### src/rtl/alu_pkg.sv
// Shared opcode encodings and FSM state type for the sequential ALU.
package alu_pkg;

  localparam logic [3:0] OP_ADD    = 4'd0;
  localparam logic [3:0] OP_SUB_AB = 4'd1;
  localparam logic [3:0] OP_SUB_BA = 4'd2;
  localparam logic [3:0] OP_BTC    = 4'd3;
  localparam logic [3:0] OP_AND    = 4'd4;
  localparam logic [3:0] OP_OR     = 4'd5;
  localparam logic [3:0] OP_XOR    = 4'd6;
  localparam logic [3:0] OP_XNOR   = 4'd7;
  localparam logic [3:0] OP_LSL    = 4'd8;
  localparam logic [3:0] OP_LSR    = 4'd9;
  localparam logic [3:0] OP_ASR    = 4'd10;
  localparam logic [3:0] OP_MUL    = 4'd11;
  localparam logic [3:0] OP_ADC    = 4'd12;
  localparam logic [3:0] OP_SBC    = 4'd13;

  typedef enum logic [1:0] {
    ST_IDLE,
    ST_BUSY,
    ST_OUT
  } state_t;

  function automatic logic is_reserved(input logic [3:0] op);
    return op >= 4'd14;
  endfunction

endpackage

### src/rtl/alu_core.sv
// Combinational ALU datapath: every opcode except MUL, plus flag generation.
// MUL yields zero here; the sequencer in seq_alu produces its result.
module alu_core
  import alu_pkg::*;
#(
  parameter int W = 8
) (
  input  logic [W-1:0] a,
  input  logic [W-1:0] b,
  input  logic [3:0]   op,
  input  logic         carry_in,
  output logic [W-1:0] result,
  output logic         n,
  output logic         z,
  output logic         co,
  output logic         ovf,
  output logic         err
);

  localparam int SW = $clog2(W);

  logic [SW-1:0] sh;
  logic [W-1:0]  add_x;
  logic [W-1:0]  add_y;
  logic          add_cin;
  logic [W:0]    sum;
  logic [W:0]    lsl_ext;
  logic [W:0]    lsr_ext;
  logic [W:0]    asr_ext;

  assign sh = b[SW-1:0];

  // All add/subtract opcodes share one adder; subtraction is X + ~Y + cin.
  always_comb begin
    add_x   = a;
    add_y   = b;
    add_cin = 1'b0;
    case (op)
      OP_SUB_AB: begin add_y = ~b; add_cin = 1'b1; end
      OP_SUB_BA: begin add_x = b; add_y = ~a; add_cin = 1'b1; end
      OP_ADC:    add_cin = carry_in;
      OP_SBC:    begin add_y = ~b; add_cin = carry_in; end
      default:   ;
    endcase
  end

  assign sum = {1'b0, add_x} + {1'b0, add_y} + {{W{1'b0}}, add_cin};

  // The extra bit on each shift catches the last bit shifted out (0 for sh == 0).
  assign lsl_ext = {1'b0, a} << sh;
  assign lsr_ext = {a, 1'b0} >> sh;
  assign asr_ext = $unsigned($signed({a, 1'b0}) >>> sh);

  always_comb begin
    result = '0;
    co     = 1'b0;
    ovf    = 1'b0;
    err    = 1'b0;
    case (op)
      OP_ADD, OP_SUB_AB, OP_SUB_BA, OP_ADC, OP_SBC: begin
        result = sum[W-1:0];
        co     = sum[W];
        ovf    = (add_x[W-1] == add_y[W-1]) && (sum[W-1] != add_x[W-1]);
      end
      OP_BTC:  result = a & ~b;
      OP_AND:  result = a & b;
      OP_OR:   result = a | b;
      OP_XOR:  result = a ^ b;
      OP_XNOR: result = ~(a ^ b);
      OP_LSL:  begin result = lsl_ext[W-1:0]; co = lsl_ext[W]; end
      OP_LSR:  begin result = lsr_ext[W:1];   co = lsr_ext[0]; end
      OP_ASR:  begin result = asr_ext[W:1];   co = asr_ext[0]; end
      default: err = is_reserved(op);
    endcase
    n = result[W-1];
    z = (result == '0);
  end

endmodule

### src/rtl/seq_alu.sv
// Sequential ALU: valid/ready request and result handshakes, a W-cycle
// shift-add multiplier, and registered result/flags held until the next result.
module seq_alu
  import alu_pkg::*;
#(
  parameter int W = 8
) (
  input  logic         clk,
  input  logic         rst_n,
  input  logic         in_valid,
  output logic         in_ready,
  input  logic [W-1:0] A,
  input  logic [W-1:0] B,
  input  logic [3:0]   CONTROL,
  output logic         out_valid,
  input  logic         out_ready,
  output logic [W-1:0] C,
  output logic         N,
  output logic         Z,
  output logic         CO,
  output logic         OVF,
  output logic         ERR
);

  localparam int SW = $clog2(W);
  localparam logic [SW-1:0] CNT_LAST = SW'(W - 1);

  state_t          state_reg, state_next;
  logic [2*W-1:0]  mcand_reg;
  logic [2*W-1:0]  acc_reg;
  logic [2*W-1:0]  acc_next;
  logic [W-1:0]    mplier_reg;
  logic [SW-1:0]   cnt_reg;
  logic            accept;

  logic [W-1:0]    core_result;
  logic            core_n, core_z, core_co, core_ovf, core_err;

  alu_core #(.W(W)) u_core (
    .a        (A),
    .b        (B),
    .op       (CONTROL),
    .carry_in (CO),
    .result   (core_result),
    .n        (core_n),
    .z        (core_z),
    .co       (core_co),
    .ovf      (core_ovf),
    .err      (core_err)
  );

  assign in_ready  = (state_reg == ST_IDLE);
  assign out_valid = (state_reg == ST_OUT);
  assign accept    = in_valid && in_ready;
  assign acc_next  = acc_reg + (mplier_reg[0] ? mcand_reg : '0);

  always_ff @(posedge clk or negedge rst_n) begin
    if (!rst_n) state_reg <= ST_IDLE;
    else        state_reg <= state_next;
  end

  always_comb begin
    state_next = state_reg;
    case (state_reg)
      ST_IDLE: if (accept) state_next = (CONTROL == OP_MUL) ? ST_BUSY : ST_OUT;
      ST_BUSY: if (cnt_reg == CNT_LAST) state_next = ST_OUT;
      ST_OUT:  if (out_ready) state_next = ST_IDLE;
      default: state_next = ST_IDLE;
    endcase
  end

  // Result registers load only on entry to OUT; MUL loads on its final step.
  always_ff @(posedge clk or negedge rst_n) begin
    if (!rst_n) begin
      mcand_reg  <= '0;
      acc_reg    <= '0;
      mplier_reg <= '0;
      cnt_reg    <= '0;
      C          <= '0;
      N          <= 1'b0;
      Z          <= 1'b0;
      CO         <= 1'b0;
      OVF        <= 1'b0;
      ERR        <= 1'b0;
    end else if (accept) begin
      if (CONTROL == OP_MUL) begin
        mcand_reg  <= {{W{1'b0}}, A};
        mplier_reg <= B;
        acc_reg    <= '0;
        cnt_reg    <= '0;
      end else begin
        C   <= core_result;
        N   <= core_n;
        Z   <= core_z;
        CO  <= core_co;
        OVF <= core_ovf;
        ERR <= core_err;
      end
    end else if (state_reg == ST_BUSY) begin
      acc_reg    <= acc_next;
      mcand_reg  <= mcand_reg << 1;
      mplier_reg <= mplier_reg >> 1;
      cnt_reg    <= cnt_reg + 1'b1;
      if (cnt_reg == CNT_LAST) begin
        C   <= acc_next[W-1:0];
        N   <= acc_next[W-1];
        Z   <= (acc_next[W-1:0] == '0);
        CO  <= 1'b0;
        OVF <= (acc_next[2*W-1:W] != '0);
        ERR <= 1'b0;
      end
    end
  end

endmodule
### config.mk
export PLATFORM = ihp-sg13g2
export DESIGN_NAME = seq_alu
export DESIGN_NICKNAME = d
export VERILOG_FILES = /design/src/rtl/alu_pkg.sv /design/src/rtl/alu_core.sv /design/src/rtl/seq_alu.sv
export SDC_FILE = /design/constraint.sdc
export NUM_CORES = 1
export LEC_CHECK = 0
export ABC_AREA = 0
export BUFFER_PORTS_ARGS = -buffer_cell sg13g2_buf_2
export CAP_MARGIN = 20
export CORE_AREA = 20 20 212 215
export CTS_BUF_LIST = sg13g2_buf_8
export DETAILED_ROUTE_END_ITERATION = 16
export DIE_AREA = 0 0 232 235
export SYNTH_ARGS = -nofsm -noshare
export SYNTH_HDL_FRONTEND = slang
export SYNTH_SLANG_ARGS = --single-unit
### constraint.sdc
create_clock -name clk -period 6.5 [get_ports clk]
set_input_delay 1.625 -clock clk [delete_from_list [all_inputs] [get_ports clk]]
set_output_delay 1.625 -clock clk [all_outputs]
set_load 0.03 [all_outputs]
Yosys cells after proc, flatten, opt, wreduce, memory -nomap -nowiden
Cells that the tools add are included.

Add/sub/neg operators: 4. Order comparisons: 1. Equal/unequal tests: 23. Shifts and indexed selects: 3. Multiplexer cells: 47. Bitwise operators: 7. Reduce and logical (&&, ||, !) cells: 17.

Operators by type and width (number): $mux W16 (7); $pmux W8 S9 (1); $mux W8 (8); $eq A4 B4 Y1 const B (6); $not A8 Y8 (3); $mux W1 (20); $add A16 B16 Y16 (1); $and A8 B8 Y8 (2); $eq A4 B3 Y1 const B (4); $logic_not A8 Y1 (2); $pmux W8 S2 (1); $reduce_or A13 Y1 (1); $add A8 B8 Y9 (1); $add A9 B1 Y9 (1); $mux W3 (3); $shl A8 B3 Y9 (1); $shr A9 B3 Y9 (1); $sshr A9 B3 Y9 (1); $eq A4 B2 Y1 const B (2); $mux W2 (4); $or A8 B8 Y8 (1); $reduce_bool A8 Y1 (1); $xor A8 B8 Y8 (1); $ne A2 B1 Y1 const B (3); other kinds (20) (26).

Bits in registers: 58. Bits of input ports: 24. Output and inout bits: 15. Logic and storage cells: 113.

Depth between registers and ports, before layout
Gate-level depths: netlist of run 1.

Depth in word-level cells: 10. Depth in mapped cells: 16. Gate-level depth less buffers: 12.

Cells and area by module
A second synthesis of run 1 with hierarchy kept.

Cells, all modules: 939. Area total of the unflattened synthesis: 11574.6 um^2.

By module, submodules not included: seq_alu (instances 1, cells each 489, area each 7004.9 um^2); alu_core (instances 1, cells each 450, area each 4569.6 um^2).

Worst setup path before layout of run 1
No wires, ideal clock.

Kind: input -> register. From: input CONTROL[2]. To: register C[7]. Setup time: 0.128 ns. Arrival time: 3.369 ns. Required time: 6.372 ns. Path slack: 3.003 ns. Stages: 16. Cells stage by stage: buf_16 and2_1 buf_4 o21ai_1 buf_8 nand2_2 xnor2_1 a221oi_1 nand3_1 a22oi_1 a221oi_1 buf_4 xor2_1 o21ai_1 a21oi_1 o21ai_1.

Cells in the longest elaborated chain, start to end: 8. Elaborated cells between the ends (all ways): 28. Those cells by class: add/sub (2); eq/ne (14); mux (6); reduce/logical (6).

RTL lines: from (decl) (RTL line seq_alu.sv:14) `input logic [3:0] CONTROL,`; $eq A4 B1 Y1 / $eq A4 B4 Y1 (equally long branches) (RTL line alu_core.sv:38, alu_core.sv:59); $reduce_or A2 Y1 (no source line); $pmux W8 S2 (RTL line alu_core.sv:38) `case (op)`; $add A8 B8 Y9 (RTL line alu_core.sv:47) `assign sum = {1'b0, add_x} + {1'b0, add_y} + {{W{1'b0}}, add_cin};`; $add A9 B1 Y9 (RTL line alu_core.sv:47); $pmux W8 S9 (RTL line alu_core.sv:59) `case (op)`; $mux W8 (RTL line seq_alu.sv:86) `if (CONTROL == OP_MUL) begin`; $mux W8 (RTL line seq_alu.sv:85) `end else if (accept) begin`; to (signal assigned) (RTL line seq_alu.sv:92) `C <= core_result;`; to (signal assigned) (RTL line seq_alu.sv:105) `C <= acc_next[W-1:0];`; to (decl) (RTL line seq_alu.sv:17) `output logic [W-1:0] C,`.

Several ways; a longest one is shown, not always the timed one. The select of a mux whose other input is x is not followed. A chain may end at the register's enable or synchronous reset.

Worst setup path after layout of run 1
From: input CONTROL[3]. To: register C[7].

Same word-level chain as after synthesis.

==> qor.txt, run 1 <==
I/O Buffers -> 38
critical path, cell by cell -> buf_2 > buf_1 > and2_1 > o21ai_1 > nand2_2 > xnor2_1 > a221oi_1 > nand3_1 > a22oi_1 > a221oi_1 > xor2_1 > o21ai_1 > a21oi_1 > o21ai_1
postcts setup bufs -> 0
Max Cap Viol -> 0
Syn Nets -> 951
CTS H-tree depth -> 4
PwrDens -> 154 nW/um2
Setup Crit Path Kind -> primary input to flop
# hold bufs at CTS -> 0
largest net degree at the start of global routing -> 17
Site Rows -> 50
IO Pins -> 39
dpl hpwl -> 20.6 mm
Mapped Cells -> 927
cell total after placement -> 954
Die H -> 235 um
WP data arrival -> 4.22 ns
diode count -> 0
total congestion overflow -> 0
routed length per instance -> 26.4 um
Relative slew margins -> 0.776
Post-Route Setup TNS -> 0 ns
ys flop type -> dfrbpq_1
# Taps -> 0
global-route wire length before repair -> 41.1 mm
Reg clk slew, reported paths -> 0.03 ns
pins over their fanout limit -> 1
CP Capture Type -> flop
slowest CP cell -> o21ai_1
starting density of the core -> 0.301
Skew-Pair Late Insertion Delay -> 0.23 ns
outcome -> finished with violations
crit-path max cell delay -> 0.42 ns
final core area utilization -> 0.318
setup violators final -> 0
final RePlAce weighted congestion -> 0.494
Final Max Slew Viols -> 0
final hold violations -> 0
CTS Buf Count -> 17
number of global-route vias before repair -> 6422
Fillers -> 2515
crit-path max FO -> 8
Die ar. -> 54500 um2
Max clock buf depth -> 2
hold depth -> 2
Hold Path Class -> flop to flop
r2r worst-path depth -> 12
area growth from synthesis to layout -> 5.55%
Yosys reg bits -> 57
Post-Syn Area -> 10900 um2
placed cell area -> 11100 um2
clock tree sinks -> 57
Final Skew -> 0.00617 ns
Via-to-Cell Ratio -> 6.68
WL final -> 25.9 mm
CP dominant cell by count -> o21ai_1
Critical Path RT -> 6.60 ns
peak supply drop -> 0.00867 V
library cells used by synthesis -> 35
cell area after layout -> 11500 um2
first drt pass iteration count -> 6
DR vias -> 6530
Ys Warns -> 1
CTS tree -> done
failing checks -> max-fanout violations
Seq/Total Area, Yosys -> 0.256
# nets final -> 997
core area -> 36200 um2
initial antenna violation count -> 0
Leak -> 1.57 uW
Post-DRT Antenna Nets -> 0
Die Wd -> 232 um
fin cells -> 978
final cycle utilization of the critical path -> 0.634
minimum clock period after layout -> 4.12 ns
FMAX -> 243 MHz
Remaining DRCs -> 0
RSZ-0062 raised after global routing -> no
slew of the pin with the lowest slew margin -> 0.561 ns
clock root buffer -> buf_8
Starting DRT DRC Count -> 500
fraction of layout cells with a size suffix above 1 -> 0.0613
Startpoint Class -> primary input
CTS resizes -> 0
global-route total usage across every layer -> 0.0634
Mapped Avg Cell Area -> 11.8 um2
## kinds of logic after synthesis
group / synth area share
mux: 0.0135
xor+xnor: 0.0746
compound gates: 0.271
buf+inv: 0.0916
flops: 0.256
simple gates: 0.293
## final timing paths
check	startpoint	end	slack, ns
max	CONTROL[3]	C[7]$_DFFE_PN0P_	2.38
min	C[2]$_DFFE_PN0P_	C[2]$_DFFE_PN0P_	0.28
max reg2reg	acc_reg[2]$_DFFE_PN0P_	OVF$_DFFE_PN0P_	4.08
min reg2reg	C[2]$_DFFE_PN0P_	C[2]$_DFFE_PN0P_	0.28
max in group asynchronous	rst_n	mcand_reg[13]$_DFFE_PN0P_	3.92
min in group asynchronous	rst_n	acc_reg[8]$_DFFE_PN0P_	1.61
## cells in the mapped netlist, types with 13 or more instances
master | count | area, um2
a21oi_1 | 74 | 671
nand2b_1 | 17 | 154
and2_1 | 30 | 272
a221oi_1 | 21 | 305
buf_2 | 13 | 118
nand2_1 | 102 | 740
nand3_1 | 42 | 381
nor2_1 | 82 | 595
buf_1 | 81 | 588
a22oi_1 | 30 | 325
inv_1 | 33 | 180
a21o_1 | 17 | 216
nor2b_1 | 18 | 163
nor3_1 | 29 | 263
dfrbpq_1 | 57 | 2790
xnor2_1 | 44 | 639
or2_1 | 19 | 172
o21ai_1 | 158 | 1430
## cells in the final DEF (no fill, tap or decap)
| cell type | count |
|---|---|
| o21ai_1 | 158 |
| nand2_1 | 102 |
| buf_1 | 88 |
| nor2_1 | 82 |
| a21oi_1 | 74 |
| dfrbpq_1 | 57 |
| xnor2_1 | 44 |
| nand3_1 | 42 |
| inv_1 | 40 |
| buf_2 | 38 |
| and2_1 | 30 |
| a22oi_1 | 30 |
| nor3_1 | 29 |
| a221oi_1 | 21 |
| or2_1 | 19 |
| nor2b_1 | 18 |
| nand2b_1 | 17 |
| a21o_1 | 17 |
| buf_8 | 17 |
| xor2_1 | 12 |
| nand3b_1 | 7 |
| nor4_1 | 7 |
| or4_1 | 6 |
| mux2_1 | 6 |
| and3_1 | 5 |
| or3_1 | 3 |
| nand2_2 | 2 |
| nand4_1 | 2 |
| nor2_2 | 1 |
| nor2b_2 | 1 |
| nor3_2 | 1 |
| mux4_1 | 1 |
| and4_1 | 1 |
## metrics by stage
step | setup slack [ns] | power (uW) | hold slack (ns)
4_1_cts | 2.44 | 1770 | 0.283
3_5_place_dp | 2.21 | 1470 | 0.275
6_report | 2.38 | 1770 | 0.279
5_1_grt | 2.18 | 1890 | 0.300
3_3_place_gp | 2.36 | 1460 | 0.271
2_1_floorplan | 3.00 | 1290 | 0.262
## layout make-up
cell class / count / area [um2] / area share
Clock inverter: 7 / 38.1 / 0.00331
Multi-Input combinational cell: 738 / 7110 / 0.618
Sequential cell: 57 / 2790 / 0.243
Timing Repair Buffer: 126 / 983 / 0.0855
Clock buffer: 17 / 401 / 0.0349
Inverter: 33 / 180 / 0.0156
## worst max-delay path, delay by kind of cell
kind,cells,cell delay [ns]
buffers and inverters,2,0.24
xor gates and xnor gates,2,0.34
and+or+nand+nor,3,0.57
AOI/OAI and AO/OA,7,1.44
## metal layers
metal / wire length [um] / vias up / track usage
Metal4: 986 / 0 / 0
Metal3: 12000 / 193 / 0.104
Metal5: 0 / - / 0
Metal2: 12900 / 3004 / 0.155
Metal1: - / 3333 / -
## power breakdown
group	switching, uW	internal (uW)
clock network	108	193
logic	425	263
registers	101	674
total	635	1130
(Power assumes the default switching activity.)
==> inputs of run 2 (changes only) <==
==> constraint.sdc (replaced) <==
create_clock -name clk -period 4 [get_ports clk]
set_input_delay 1 -clock clk [delete_from_list [all_inputs] [get_ports clk]]
set_output_delay 1 -clock clk [all_outputs]
set_load 0.03 [all_outputs]
==> qor.txt, run 2 (same netlist as run 1, synthesis figures left out) <==
IO Pins -> 39
final hold violations -> 0
Reg clk slew, reported paths -> 0.03 ns
final RePlAce weighted congestion -> 0.488
cell total after placement -> 955
Setup Crit Path Kind -> primary input to flop
first drt pass iteration count -> 4
slowest CP cell -> a221oi_1
Final Skew -> 0.00478 ns
reg2reg setup slack -> 1.51 ns
Final Max Slew Viols -> 0
area growth from synthesis to layout -> 5.61%
Critical Path RT -> 4.09 ns
outcome -> finished with violations
Startpoint Class -> primary input
PwrDens -> 248 nW/um2
setup violators final -> 0
CTS resizes -> 0
Metal4 WL post-DR -> 1.50 mm
Starting DRT DRC Count -> 416
largest net degree at the start of global routing -> 17
Relative slew margins -> 0.775
WP data arrival -> 3.43 ns
failing checks -> max-fanout violations
most frequent cells in the layout -> o21ai_1 (158), nand2_1 (102), buf_1 (89), nor2_1 (82), a21oi_1 (74)
fin cells -> 979
number of global-route vias before repair -> 6379
postcts setup bufs -> 0
CP Capture Type -> flop
final cycle utilization of the critical path -> 0.835
clock root buffer -> buf_8
hold depth -> 2
Crit. path cell count -> 15
Max Cap Viol -> 0
pins over their fanout limit -> 1
peak supply drop -> 0.00633 V
Metal2 WL -> 12.6 mm
I/O Buffers -> 38
CTS tree -> done
dpl hpwl -> 20.6 mm
Post-Route Setup TNS -> 0 ns
CP bufs+invs -> 3
hold_ws -> 0.278 ns
total congestion overflow -> 0
global-route wire length before repair -> 40.7 mm
Skew-Pair Late Insertion Delay -> 0.22 ns
diode count -> 0
# hold bufs at CTS -> 0
CP dominant cell by count -> o21ai_1
Leak -> 1.57 uW
CTS Buf Count -> 17
end point of the critical path -> Z$_DFFE_PN0P_
Remaining DRCs -> 0
RSZ-0062 raised after global routing -> no
WL final -> 25.6 mm
starting density of the core -> 0.301
crit-path max cell delay -> 0.39 ns
crit-path max FO -> 8
# Taps -> 0
critical path, cell by cell -> buf_2 > buf_1 > buf_1 > nand2b_1 > nor3_2 > nand2_1 > o21ai_1 > a22oi_1 > nor2_1 > a22oi_1 > a221oi_1 > xor2_1 > o21ai_1 > nand3b_1 > o21ai_1
most common cell after layout, fill and taps aside -> o21ai_1
Die H -> 235 um
Max clock buf depth -> 2
minimum clock period after layout -> 3.34 ns
Post-DRT Antenna Nets -> 0
Die ar. -> 54500 um2
r2r worst-path depth -> 12
FMAX -> 300 MHz
initial antenna violation count -> 0
routed length per instance -> 26.2 um
Hold Path Class -> flop to flop
Critical R2R Capture -> OVF$_DFFE_PN0P_
family with the most delay on the worst path -> compound AO/OA/AOI/OAI gates
slew of the pin with the lowest slew margin -> 0.564 ns
start of the worst register-to-register path -> acc_reg[2]$_DFFE_PN0P_
crit path from -> CONTROL[0]
clock tree sinks -> 57
Site Rows -> 50
DR vias -> 6536
fraction of layout cells with a size suffix above 1 -> 0.0613
core area -> 36200 um2
Die Wd -> 232 um
# nets final -> 998
CTS H-tree depth -> 4
global-route total usage across every layer -> 0.0625
Via-to-Cell Ratio -> 6.68
Metal3 wire length -> 11.5 mm
[run 2: how the worst min path moves through the flow]
stage | from | to
after floorplan | mplier_reg[1]$_DFFE_PN0P_ | mplier_reg[1]$_DFFE_PN0P_
after global placement | C[4]$_DFFE_PN0P_ | C[4]$_DFFE_PN0P_
after detailed placement | C[4]$_DFFE_PN0P_ | C[4]$_DFFE_PN0P_
after CTS | C[4]$_DFFE_PN0P_ | C[4]$_DFFE_PN0P_
after global routing | ERR$_DFFE_PN0P_ | ERR$_DFFE_PN0P_
final | C[4]$_DFFE_PN0P_ | C[4]$_DFFE_PN0P_
[run 2: layer usage]
layer,vias to the layer above,track usage,part of all wire
Metal1,3332,-,-
Metal2,2980,0.152,0.49
Metal3,222,0.0998,0.45
Metal4,2,0.00444,0.058
Metal5,-,0,0.0014
[run 2: final cells by class]
type	instances	area, um2
Sequential cell	57	2790
Multi-Input combinational cell	738	7110
Inverter	33	180
Timing Repair Buffer	127	991
Clock inverter	7	38.1
Clock buffer	17	401
Fill cell	2519	24700
[run 2: stage by stage]
step | setup slack, ns | area, um2 | power (uW) | util
after floorplan | 1.13 | 10900 | 2100 | -
after global placement | 0.626 | 11100 | 2350 | 0.306
after detailed placement | 0.509 | 11100 | 2360 | 0.306
after CTS | 0.742 | 11500 | 2860 | 0.318
after global routing | 0.466 | 11500 | 3040 | 0.318
final | 0.662 | 11500 | 2850 | 0.318
[run 2: worst register-to-register path, stage by stage, from the launching register on]
cell and delay, ns:
dfrbpq_1 0.22, a21o_1 0.15, a21oi_1 0.14, a221oi_1 0.12, or4_1 0.32, o21ai_1 0.24
a22oi_1 0.13, nor3_1 0.30, xor2_1 0.26, xnor2_1 0.14, nand4_1 0.14, o21ai_1 0.13
a22oi_1 0.08
[run 2: power breakdown]
part	internal (uW)	total (uW)	switching, uW
logic	428	1100	675
clock network	313	488	173
registers	1090	1260	165
==> inputs of run 3 (changes only) <==
==> constraint.sdc (replaced) <==
create_clock -name clk -period 3.2 [get_ports clk]
set_input_delay 0.8 -clock clk [delete_from_list [all_inputs] [get_ports clk]]
set_output_delay 0.8 -clock clk [all_outputs]
set_load 0.03 [all_outputs]
==> qor.txt, run 3 (same netlist as run 1, synthesis figures left out) <==
CP dominant cell by count -> o21ai_1
PwrDens -> 307 nW/um2
critical path, cell by cell -> buf_2 > buf_1 > buf_1 > nor2b_1 > nor3_2 > nand2_1 > o21ai_1 > a22oi_1 > nor2_1 > a22oi_1 > a221oi_1 > xor2_1 > o21ai_1 > nand3b_1 > o21ai_1
Critical R2R Capture -> OVF$_DFFE_PN0P_
area growth from synthesis to layout -> 7.13%
slew of the pin with the lowest slew margin -> 0.544 ns
pins over their fanout limit -> 1
Max Cap Viol -> 0
Post-DRT Antenna Nets -> 0
Site Rows -> 50
# nets final -> 1018
Hold Path Class -> flop to flop
IO Pins -> 39
I/O Buffers -> 38
fin cells -> 999
initial antenna violation count -> 0
Die H -> 235 um
routed length per instance -> 26.0 um
Starting DRT DRC Count -> 438
diode count -> 0
start of the worst register-to-register path -> acc_reg[2]$_DFFE_PN0P_
most common cell after layout, fill and taps aside -> o21ai_1
CP bufs+invs -> 3
clock root buffer -> buf_8
slowest CP cell -> a221oi_1
CTS resizes -> 0
Startpoint Class -> primary input
# hold bufs at CTS -> 0
minimum clock period after layout -> 2.82 ns
Skew-Pair Late Insertion Delay -> 0.22 ns
setup violators final -> 0
Critical Path RT -> 3.29 ns
Remaining DRCs -> 0
most frequent cells in the layout -> o21ai_1 (158), nand2_1 (102), buf_1 (101), nor2_1 (82), a21oi_1 (74)
CTS tree -> done
Metal2 Resource Use GR -> 0.158
WP data arrival -> 2.91 ns
Via-to-Cell Ratio -> 6.58
Die Wd -> 232 um
Relative slew margins -> 0.783
CP Capture Type -> flop
failing checks -> max-fanout violations
dpl hpwl -> 21.0 mm
final setup margin -> 0.381 ns
postcts setup bufs -> 0
Die ar. -> 54500 um2
routing usage on Metal3 -> 0.101
RSZ-0062 raised after global routing -> no
Reg clk slew, reported paths -> 0.03 ns
final RePlAce weighted congestion -> 0.490
r2r worst-path depth -> 12
Setup Crit Path Kind -> primary input to flop
final hold violations -> 0
WL final -> 26.0 mm
outcome -> finished with violations
core area -> 36200 um2
peak supply drop -> 0.0108 V
crit-path max cell delay -> 0.37 ns
clock tree sinks -> 57
total congestion overflow -> 0
CTS Buf Count -> 17
Leak -> 1.56 uW
Hold Startpoint -> C[2]$_DFFE_PN0P_
hold_ws -> 0.278 ns
Place WS -> 0.191 ns
global-route wire length before repair -> 41.2 mm
Metal4 usage -> 0
GRT busiest layer -> Metal2
Final Skew -> 0.00443 ns
family with the most delay on the worst path -> compound AO/OA/AOI/OAI gates
starting density of the core -> 0.301
number of global-route vias before repair -> 6415
CTS H-tree depth -> 4
Max clock buf depth -> 2
DR vias -> 6570
global-route total usage across every layer -> 0.0633
fraction of layout cells with a size suffix above 1 -> 0.0681
cell total after placement -> 975
first drt pass iteration count -> 4
Post-Route Setup TNS -> 0 ns
Final Max Slew Viols -> 0
reg2reg setup slack -> 0.75 ns
# Taps -> 0
hold depth -> 2
FMAX -> 355 MHz
final cycle utilization of the critical path -> 0.881
crit-path max FO -> 8
Hold EP -> C[2]$_DFFE_PN0P_
largest net degree at the start of global routing -> 17
[run 3: metal layers]
layer / vias to the layer above / share of wire / routed length [um]
Metal5: - / 0.0010 / 27
Metal4: 4 / 0.035 / 901
Metal3: 184 / 0.45 / 11800
Metal2: 3009 / 0.51 / 13300
Metal1: 3373 / - / -
[run 3: cell type report]
type                       instances  area [um2]
sequential                        57        2790
fill                            2531       24500
clock inverter                     7        38.1
inverter                          33         180
clock buffer                      17         401
multi-input combinational        738        7110
timing repair buffer             147        1160
[run 3: through the flow]
| step | instance area, um2 | util | power (uW) |
|---|---|---|---|
| 2_1_floorplan | 10900 | - | 2620 |
| 3_3_place_gp | 11200 | 0.310 | 2950 |
| 3_5_place_dp | 11200 | 0.310 | 2970 |
| 4_1_cts | 11700 | 0.322 | 3590 |
| 5_1_grt | 11700 | 0.322 | 3830 |
| 6_report | 11700 | 0.322 | 3580 |
[run 3: where the power goes]
part / switching (uW) / internal (uW)
clock network: 219 / 392
logic: 862 / 541
registers: 200 / 1370
total: 1280 / 2300
[run 3: how the worst max path moves through the flow]
stage                     from          endpoint  slack (ns)  cells past startpoint
floorplan           CONTROL[2]  C[7]$_DFFE_PN0P_        0.53                     16
global placement    CONTROL[0]     Z$_DFFE_PN0P_        0.22                     15
detailed placement  CONTROL[0]     Z$_DFFE_PN0P_        0.19                     15
CTS                 CONTROL[1]  C[7]$_DFFE_PN0P_        0.43                     14
global route        CONTROL[2]  C[7]$_DFFE_PN0P_        0.18                     14
finish              CONTROL[2]     Z$_DFFE_PN0P_        0.38                     15
[run 3: worst register-to-register path, stage delays in order (launching register included)]
cell,delay (ns)
dfrbpq_1,0.22
a21o_1,0.15
a21oi_1,0.15
a221oi_1,0.12
or4_1,0.33
o21ai_1,0.24
a22oi_1,0.14
nor3_1,0.25
xor2_1,0.24
xnor2_1,0.14
nand4_1,0.13
o21ai_1,0.14
a22oi_1,0.07
